### src/rtl/otp_cipher_engine_pkg.sv
// otp_cipher_pkg: mode encoding, LFSR tap selection and index-width helper
// shared by the otp_cipher_engine files.
package otp_cipher_pkg;

    typedef enum logic {
        MODE_ENC = 1'b0,
        MODE_DEC = 1'b1
    } mode_e;

    // Galois tap mask for a right-shifting LFSR of the given width.
    function automatic logic [31:0] lfsr_taps(input int unsigned width);
        case (width)
            8:       return 32'h0000_00B8;
            16:      return 32'h0000_B400;
            default: return 32'h8020_0003;
        endcase
    endfunction

    // Pad-index width for a store of the given depth.
    function automatic int unsigned idx_width(input int unsigned depth);
        return (depth < 2) ? 1 : $clog2(depth);
    endfunction

endpackage

### src/rtl/otp_cipher_engine_if.sv
// otp_cipher_engine_if: request/result handshake bundle of the OTP cipher engine.
interface otp_cipher_engine_if #(
    parameter int unsigned DATA_W = 8,
    parameter int unsigned IDX_W  = 3
);
    logic              in_valid;
    logic              in_ready;
    logic              mode;
    logic [DATA_W-1:0] in_data;
    logic [IDX_W-1:0]  in_idx;
    logic              out_valid;
    logic              out_ready;
    logic [DATA_W-1:0] out_data;
    logic [IDX_W-1:0]  out_idx;
    logic              out_err;

    modport master (
        output in_valid, mode, in_data, in_idx, out_ready,
        input  in_ready, out_valid, out_data, out_idx, out_err
    );

    modport slave (
        input  in_valid, mode, in_data, in_idx, out_ready,
        output in_ready, out_valid, out_data, out_idx, out_err
    );
endinterface

### src/rtl/otp_cipher_engine_lfsr.sv
// otp_lfsr: free-running right-shift Galois LFSR producing one pad per advance.
// A zero seed is replaced by 1 so the register never locks up.
module otp_lfsr
    import otp_cipher_pkg::*;
#(
    parameter int unsigned WIDTH = 8,
    parameter logic [31:0] SEED  = 32'd1
) (
    input  logic             clk,
    input  logic             rst_n,
    input  logic             adv,
    output logic [WIDTH-1:0] state
);
    localparam logic [WIDTH-1:0] TAPS   = WIDTH'(lfsr_taps(WIDTH));
    localparam logic [WIDTH-1:0] SEED_W = (SEED[WIDTH-1:0] == '0) ? WIDTH'(1) : SEED[WIDTH-1:0];

    logic [WIDTH-1:0] state_q, state_d;

    // Next state: shift right, fold the taps in when a one falls out.
    always_comb begin
        state_d = state_q >> 1;
        if (state_q[0]) begin
            state_d = state_d ^ TAPS;
        end
    end

    // State register, advances only when enabled.
    always_ff @(posedge clk or negedge rst_n) begin
        if (!rst_n) begin
            state_q <= SEED_W;
        end else if (adv) begin
            state_q <= state_d;
        end
    end

    assign state = state_q;
endmodule

### src/rtl/otp_cipher_engine.sv
// otp_cipher_engine: one-time-pad encrypt/decrypt with an indexed pad store,
// valid/ready handshake and a single registered result.
// Optional build macro OTP_BURN_AFTER_READ_EN: each pad decrypts once and
// encrypt refuses to overwrite a still-valid entry.
module otp_cipher_engine
    import otp_cipher_pkg::*;
#(
    parameter int unsigned DATA_W    = 8,
    parameter int unsigned DEPTH     = 8,
    parameter logic [31:0] LFSR_SEED = 32'd1
) (
    input  logic                      clk,
    input  logic                      rst_n,
    input  logic                      en,
    otp_cipher_engine_if.slave        bus,
    output logic [idx_width(DEPTH):0] used_count
);
    localparam int unsigned    IDX_W   = idx_width(DEPTH);
    localparam logic [IDX_W:0] DEPTH_C = (IDX_W + 1)'(DEPTH);
    localparam logic [IDX_W:0] CNT_ONE = (IDX_W + 1)'(1);
    localparam logic [IDX_W-1:0] PTR_ONE = IDX_W'(1);

    logic [DATA_W-1:0] pad;
    logic [DATA_W-1:0] store_q [DEPTH];
    logic [DEPTH-1:0]  valid_q, valid_d;
    logic [IDX_W-1:0]  wr_ptr_q, wr_ptr_d;
    logic [IDX_W:0]    used_q, used_d;
    logic              out_valid_q, out_valid_d;
    logic [DATA_W-1:0] out_data_q, out_data_d;
    logic [IDX_W-1:0]  out_idx_q, out_idx_d;
    logic              out_err_q, out_err_d;

    logic              accept;
    logic              wr_en;
    logic              clr_hit;
    logic [DATA_W-1:0] res_data;
    logic [IDX_W-1:0]  res_idx;
    logic              res_err;

    otp_lfsr #(
        .WIDTH (DATA_W),
        .SEED  (LFSR_SEED)
    ) u_lfsr (
        .clk   (clk),
        .rst_n (rst_n),
        .adv   (en),
        .state (pad)
    );

    assign bus.in_ready = en & (~out_valid_q | bus.out_ready);
    assign accept       = bus.in_valid & bus.in_ready;

    // Request decode: result word plus which store update it implies.
    always_comb begin
        res_data = '0;
        res_idx  = wr_ptr_q;
        res_err  = 1'b0;
        wr_en    = 1'b0;
        clr_hit  = 1'b0;
        if (mode_e'(bus.mode) == MODE_ENC) begin
`ifdef OTP_BURN_AFTER_READ_EN
            if (valid_q[wr_ptr_q]) begin
                res_err = 1'b1;
            end else begin
                res_data = bus.in_data ^ pad;
                wr_en    = 1'b1;
            end
`else
            res_data = bus.in_data ^ pad;
            wr_en    = 1'b1;
`endif
        end else begin
            res_idx = bus.in_idx;
            if (valid_q[bus.in_idx]) begin
                res_data = bus.in_data ^ store_q[bus.in_idx];
`ifdef OTP_BURN_AFTER_READ_EN
                clr_hit  = 1'b1;
`endif
            end else begin
                res_err = 1'b1;
            end
        end
    end

    // Next state for valid bits, write pointer, occupancy and result register.
    always_comb begin
        valid_d     = valid_q;
        wr_ptr_d    = wr_ptr_q;
        used_d      = used_q;
        out_valid_d = out_valid_q;
        out_data_d  = out_data_q;
        out_idx_d   = out_idx_q;
        out_err_d   = out_err_q;
        if (accept) begin
            out_valid_d = 1'b1;
            out_data_d  = res_data;
            out_idx_d   = res_idx;
            out_err_d   = res_err;
            if (wr_en) begin
                valid_d[wr_ptr_q] = 1'b1;
                wr_ptr_d          = wr_ptr_q + PTR_ONE;
                if (!valid_q[wr_ptr_q] && used_q != DEPTH_C) begin
                    used_d = used_q + CNT_ONE;
                end
            end
            if (clr_hit) begin
                valid_d[bus.in_idx] = 1'b0;
                if (used_q != '0) begin
                    used_d = used_q - CNT_ONE;
                end
            end
        end else if (bus.out_ready) begin
            out_valid_d = 1'b0;
        end
    end

    // Control and result registers.
    always_ff @(posedge clk or negedge rst_n) begin
        if (!rst_n) begin
            valid_q     <= '0;
            wr_ptr_q    <= '0;
            used_q      <= '0;
            out_valid_q <= 1'b0;
            out_data_q  <= '0;
            out_idx_q   <= '0;
            out_err_q   <= 1'b0;
        end else begin
            valid_q     <= valid_d;
            wr_ptr_q    <= wr_ptr_d;
            used_q      <= used_d;
            out_valid_q <= out_valid_d;
            out_data_q  <= out_data_d;
            out_idx_q   <= out_idx_d;
            out_err_q   <= out_err_d;
        end
    end

    // Pad store data; validity lives in valid_q so the array needs no reset.
    always_ff @(posedge clk) begin
        if (accept && wr_en) begin
            store_q[wr_ptr_q] <= pad;
        end
    end

    assign bus.out_valid = out_valid_q;
    assign bus.out_data  = out_data_q;
    assign bus.out_idx   = out_idx_q;
    assign bus.out_err   = out_err_q;
    assign used_count    = used_q;
endmodule

### src/flat_wrapper.sv
// flat-port wrapper written by rule: the top's interface ports become plain ports
module otp_cipher_engine_flat import otp_cipher_pkg::*;
#(
    parameter int unsigned DATA_W    = 8,
    parameter int unsigned DEPTH     = 8,
    parameter logic [31:0] LFSR_SEED = 32'd1
)
  (clk, rst_n, en, used_count, bus_in_valid, bus_mode, bus_in_data, bus_in_idx, bus_out_ready, bus_in_ready, bus_out_valid, bus_out_data, bus_out_idx, bus_out_err);
  otp_cipher_engine_if #(.DATA_W(DATA_W), .IDX_W((3))) bus_i ();
  input  logic clk;
  input  logic rst_n;
  input  logic en;
  output logic [idx_width(DEPTH):0] used_count;
  input wire logic [$bits(bus_i.in_valid)-1:0] bus_in_valid;
  input wire logic [$bits(bus_i.mode)-1:0] bus_mode;
  input wire logic [$bits(bus_i.in_data)-1:0] bus_in_data;
  input wire logic [$bits(bus_i.in_idx)-1:0] bus_in_idx;
  input wire logic [$bits(bus_i.out_ready)-1:0] bus_out_ready;
  output wire logic [$bits(bus_i.in_ready)-1:0] bus_in_ready;
  output wire logic [$bits(bus_i.out_valid)-1:0] bus_out_valid;
  output wire logic [$bits(bus_i.out_data)-1:0] bus_out_data;
  output wire logic [$bits(bus_i.out_idx)-1:0] bus_out_idx;
  output wire logic [$bits(bus_i.out_err)-1:0] bus_out_err;
  assign bus_i.in_valid = bus_in_valid;
  assign bus_i.mode = bus_mode;
  assign bus_i.in_data = bus_in_data;
  assign bus_i.in_idx = bus_in_idx;
  assign bus_i.out_ready = bus_out_ready;
  assign bus_in_ready = bus_i.in_ready;
  assign bus_out_valid = bus_i.out_valid;
  assign bus_out_data = bus_i.out_data;
  assign bus_out_idx = bus_i.out_idx;
  assign bus_out_err = bus_i.out_err;
  otp_cipher_engine #(.DATA_W(DATA_W), .DEPTH(DEPTH), .LFSR_SEED(LFSR_SEED)) u_core (.clk(clk), .rst_n(rst_n), .en(en), .bus(bus_i), .used_count(used_count));
endmodule
### config.mk
export PLATFORM = asap7
export DESIGN_NAME = otp_cipher_engine_flat
export DESIGN_NICKNAME = d
export VERILOG_FILES = /design/src/rtl/otp_cipher_engine_pkg.sv /design/src/rtl/otp_cipher_engine_if.sv /design/src/rtl/otp_cipher_engine_lfsr.sv /design/src/rtl/otp_cipher_engine.sv /design/src/flat_wrapper.sv
export SDC_FILE = /design/constraint.sdc
export NUM_CORES = 1
export LEC_CHECK = 0
export BUFFER_PORTS_ARGS = -buffer_cell BUFx2_ASAP7_75t_R
export CAP_MARGIN = 20
export CORE_AREA = 1 1 13.3 13.5
export CORNER = WC
export CTS_BUF_LIST = BUFx16f_ASAP7_75t_R
export DETAILED_ROUTE_END_ITERATION = 16
export DIE_AREA = 0 0 14.3 14.5
export PLACE_DENSITY = 0.77
export SYNTH_ARGS = -nofsm -noshare
export SYNTH_HDL_FRONTEND = slang
export SYNTH_SLANG_ARGS = --single-unit
### constraint.sdc
# times in ps, capacitances in fF
create_clock -name clk -period 1177 [get_ports clk]
set_input_delay 176.55 -clock clk [delete_from_list [all_inputs] [get_ports clk]]
set_output_delay 176.55 -clock clk [all_outputs]
set_load 1 [all_outputs]
Word level (Yosys, flattened, before mapping):

Memories as Yosys holds them, arrays and structs flattened.
Cells that the tools add are included.

* register bits: 36
* latch bits: 0
* memory bits (writable): 64
* memory bits (read-only): 0
* input bits: 17
* memories: 1

Memories
* u_core.store_q: depth 8, width 8, read ports 1, clocked after Yosys merged registers in 0, write ports 1, RTL line otp_cipher_engine.sv:24 `logic [DATA_W-1:0] store_q [DEPTH];`

* add/subtract/negate cells: 2
* $mul: 0
* div/mod/pow operators: 0
* magnitude comparators: 3
* eq/ne operators: 2
* shifts and indexed selects: 0
* muxes and demuxes: 19
* bitwise gates (word level): 9
* reduce and logical (&&, ||, !) cells: 8

Operators by type and width (count)
* $mux W8: 5
* $xor A8 B8 Y8: 2
* $mux W1: 10
* $lt A3 B4 Y1 const B: 2
* $or A8 B8 Y8: 1
* $bmux W1 S3: 2
* $add A4 B1 Y4 const B: 1
* $ne A4 B4 Y1 const B: 1
* $not A3 Y4: 1
* $reduce_and A2 Y1: 2
* $add A3 B1 Y3 const B: 1
* $demux W1 S3: 1
* $ge A3 B1 Y1 const B: 1
* $logic_and A1 B1 Y1: 3
* $mux W3: 1
* $reduce_and A3 Y1: 1
* $and A1 B1 Y1: 2
* $ne A2 B2 Y1 const B: 1
* $not A1 Y1: 2
* $reduce_bool A2 Y1: 1
* $logic_not A1 Y1: 1
* $or A1 B1 Y1: 1

Depth between registers and ports, before layout:

* depth in word-level cells: 7
* mapped depth: 10
* mapped depth without buffers: 6

By module:

From an unflattened synthesis, not the netlist that was laid out.

* cell total of the unflattened synthesis: 547
* area, all modules: 73.512 sq um

Modules (own cells, without submodules)
* otp_cipher_engine: instances 1, cells an instance 504, area each 67.155 sq um, seq. area each 29.277 sq um
* otp_lfsr: instances 1, cells an instance 43, area each 6.357 sq um, seq. area each 3.033 sq um

Worst setup path after synthesis:

No wires, ideal clock.

* kind: input-to-reg
* from: input port en
* to: memory u_core.store_q[4][3]
* setup time: 28.6 ps
* arrival: 486.4 ps
* data required time: 1148.4 ps
* slack: 662.0 ps
* cell stages on the path: 10
* path buffers: 4
* cell sequence: BUFx6f -> OA21x2 -> BUFx6f -> AND2x4 -> AND3x1 -> BUFx6f -> NAND2x2 -> BUFx12f -> NAND2x1 -> OA21x2

* longest elaborated chain between the ends: 5

RTL lines
* start, declared: RTL line flat_wrapper.sv:12 `input logic en;`
* $and A1 B1 Y1: RTL line otp_cipher_engine.sv:50 `assign bus.in_ready = en & (~out_valid_q | bus.out_ready);`
* net bus_in_ready: RTL line flat_wrapper.sv:19 `output wire logic [$bits(bus_i.in_ready)-1:0] bus_in_ready;`
* $and A1 B1 Y1: RTL line otp_cipher_engine.sv:51 `assign accept = bus.in_valid & bus.in_ready;`
* $logic_and A1 B1 Y1: RTL line otp_cipher_engine.sv:140 `if (accept && wr_en) begin`
* $mux W1: RTL line otp_cipher_engine.sv:140
* $mux W1 (implied by the code): RTL line otp_cipher_engine.sv:141 `store_q[wr_ptr_q] <= pad;`
* end, declared: RTL line otp_cipher_engine.sv:24

The timed path passes the listed nets, and every way through them passes these cells.

Final worst setup path:

* from: input port bus_in_idx[1]
* to: register u_core.out_data_q[6] (netlist: u_core.bus.out_data[6])

* longest elaborated chain between the ends: 4

RTL lines
* start, declared: RTL line flat_wrapper.sv:17 `input wire logic [$bits(bus_i.in_idx)-1:0] bus_in_idx;`
* $mem_v2 Z8 W8 / $bmux W1 S3 (equally long branches)
* $xor A8 B8 Y8 / $mux W1 (equally long branches): RTL line otp_cipher_engine.sv:75, otp_cipher_engine.sv:74
* $mux W8 (*): RTL line otp_cipher_engine.sv:74 `if (valid_q[bus.in_idx]) begin`
* $mux W8 (*): RTL line otp_cipher_engine.sv:60 `if (mode_e'(bus.mode) == MODE_ENC) begin`
* end signal, assigned: RTL line otp_cipher_engine.sv:132 `out_data_q <= out_data_d;`
* end, declared: RTL line otp_cipher_engine.sv:29 `logic [DATA_W-1:0] out_data_q, out_data_d;`

Mark *: on every way between the ends. The rest lies on a longest branch, timed or not. The select of a mux whose other input is x is not followed.
A chain may end at the register's enable or synchronous reset.

==> out/metrics.cfg <==
[grt]
grt_pass1_wl_um = 2077
grt_overflow_total = 0
grt_pass1_vias = 4211
grt_max_degree = 37
grt_usage_pct = 7.746

[clocking]
cts_max_path_buffers = 2
cts_setup_buffers = 0
cts-htree-levels = 3
cts_buffers = 9
cts_tree = done
clock_sinks = 100
cts.repair.resized = 0
clk_latency_ps = 67
root_buffer = BUFx16f
path_clk_slew_ps = 17
holdBufCountCts = 0

[worst_setup_path]
cp-start-kind = input port
path_cells = BUFx2 -> INVx2 -> AND2x2 -> OA211x2 -> OR4x1 -> XOR2x2 -> AO221x1
cp_top_family = buffers and inverters
critical_path_required_ps = 1207
r2r_slack_ps = 675
worstSetupPathType = in -> reg
path_buf_inv = 2
cp_max_fo = 29
cp-end-kind = flip-flop
cp.arrival_ps = 685
slowest_delay_ps = 123
critical_path.slowest_cell = INVx2

[cells_and_area]
nets = 593
layout.cells.non_filler = 672
layout-drive-gt1-share_pct = 35.86
layout_common_cells = NAND2x1, OA21x2, DFFHQNx1
syn2layout_area_growth_pct = 9.291
diodes = 0
mostFrequentLayoutCell = NAND2x1

[timing]
slew_violations = 0
post-route-min-period_ps = 655.2
slew-limit-headroom_pct = 24.00
fin_ws_ps = 521.8
fin_crit_sh_pct = 55.67
setup_viol = 0
grt_setup_unrepaired = no
fin_skew_ps = 5.516
hold_viol = 0
tns_ps = 0
clock.fmax_ghz = 1.526
worst_pin_slew_ps = 243.2

[logic_synthesis]
syn_inst = 524
async_flop_share_pct = 36.00
synth_warnings = 1
yosysTopAreaCell = DFFHQNx1
synth_ff_type = DFFHQNx1
synth_cell_types = 36
synth_area_leaders = DFFHQNx1, DFFASRHQNx1, NAND2x1, OA21x2, OA211x2
ys_ff_latch = 100
synth_top_area_share_pct = 25.36
ys_seq_area_share_pct = 43.90
synth_area_um2 = 73.60
avgSynthCellArea_um2 = 0.1405

[route]
dr_wl_m3_um = 636
antenna_left = 0
wl_per_cell_um = 1.926
drcViolationCount = 0
routed_wl_um = 1294
wl_m4_um = 80
first_iter_violations = 130
avgViaCountPerCell = 6.830
dr_total_vias = 4590
wl_m2_um = 546
first_pass_iters = 4

[place]
io_buffers = 34
gp_congestion = 0.5578
dpl.cell_count = 657
dp_hpwl_um = 944
dpl_worst_slack_ps = 458.2

[hold_path]
min_path_type = reg -> reg

[run]
drv_cap = 0

[power_and_ir_drop]
cellPowerDensity_nw_per_um2 = 4388
leakage_uw = 0.8372
max-vdd-ir-drop_uv = 1133

[floorplanning]
die_w_um = 14.30
num_rows = 46
start_util_pct = 48.34
core_area_um2 = 152.2
die_h_um = 14.50
io_pins = 35
die_area_um2 = 207.4

[run_status]
outcome = finished, final reports clean

==> cells by family (layout without fill, tap and decap cells) <==
kind of cell	after synthesis	count (layout)	share of synthesized area, %
simple gates	171	171	21.71
compound gates	141	141	21.04
flops	100	100	43.90
buf+inv	86	107	7.805
xor+xnor	25	25	5.487
other cells	1	36	0.05943
==> worst paths after layout <==
check | start | to | cells past startpoint
hold reg to reg | u_core.bus.out_err | u_core.bus.out_err | 1
setup reg to reg | u_core.wr_ptr_q[1] | u_core.used_count[3] | 6
min in group asynchronous | rst_n | u_core.used_count[1] | 1
setup / recovery | bus_in_idx[1] | u_core.bus.out_data[6] | 7
hold / removal | u_core.bus.out_err | u_core.bus.out_err | 1
max in group asynchronous | rst_n | u_core.u_lfsr.state[0] | 1
==> cells in the mapped netlist (2+ instances only) <==
cell	n
BUFx3	5
NOR2x2	2
XNOR2x2	15
BUFx2	13
AO221x1	8
AOI211x1	6
NAND2x2	5
AOI21x1	3
BUFx12f	3
AND4x1	5
OA211x2	31
NOR2x1	2
BUFx6f	6
XNOR2x1	2
NAND2x1	109
DFFHQNx1	64
AND3x1	12
AND2x4	3
INVx1	56
OR2x2	2
DFFASRHQNx1	36
OR3x1	2
AND2x2	14
AO21x1	16
OAI21x1	3
OA21x2	74
XOR2x2	8
OR4x1	11
==> layout make-up <==
cell class,count,area (µm²)
clock buffers,9,2.887
fillers,747,71.81
inverters,58,2.581
repair buffers,34,2.479
tie cells,36,1.575
flip-flops and latches,100,32.31
clock inverters,6,0.4228
multi-input cells,337,35.50
well taps,92,2.683
==> power breakdown <==
part | internal (µW) | switching (µW)
Combinational | 67.6 | 51.0
Sequential | 136 | 25.1
Clock | 42.5 | 30.0
==> flip-flops by register name, indices dropped and copies added (netlist names) <==
name,flops
u_core.used_count,4
u_core.store_q,64
u_core.bus.out_err,1
u_core.bus.out_valid,1
u_core.wr_ptr_q,3
u_core.valid_q,8
u_core.bus.out_idx,3
u_core.u_lfsr.state,8
u_core.bus.out_data,8
==> routing by layer <==
layer	up-vias	GRT usage (%)	share of wire (%)
M7	-	0	0
M2	2563	18.26	42
M1	1798	-	-
M3	204	15.49	49
M5	0	2.334	2.4
M6	0	0	0
M4	25	1.641	6.2
==> metrics by stage <==
step	hold slack, ps	total power, µW	instance area, µm²	util (%)
finish	83.41	353.0	80.44	52.83
global route	86.03	364.2	80.44	52.83
CTS	83.71	353.7	80.44	52.83
detailed placement	83.79	281.8	77.13	50.66
global placement	83.49	279.6	77.13	50.66
floorplan	79.06	266.9	75.13	-
Power figures use the tool's default switching activity.
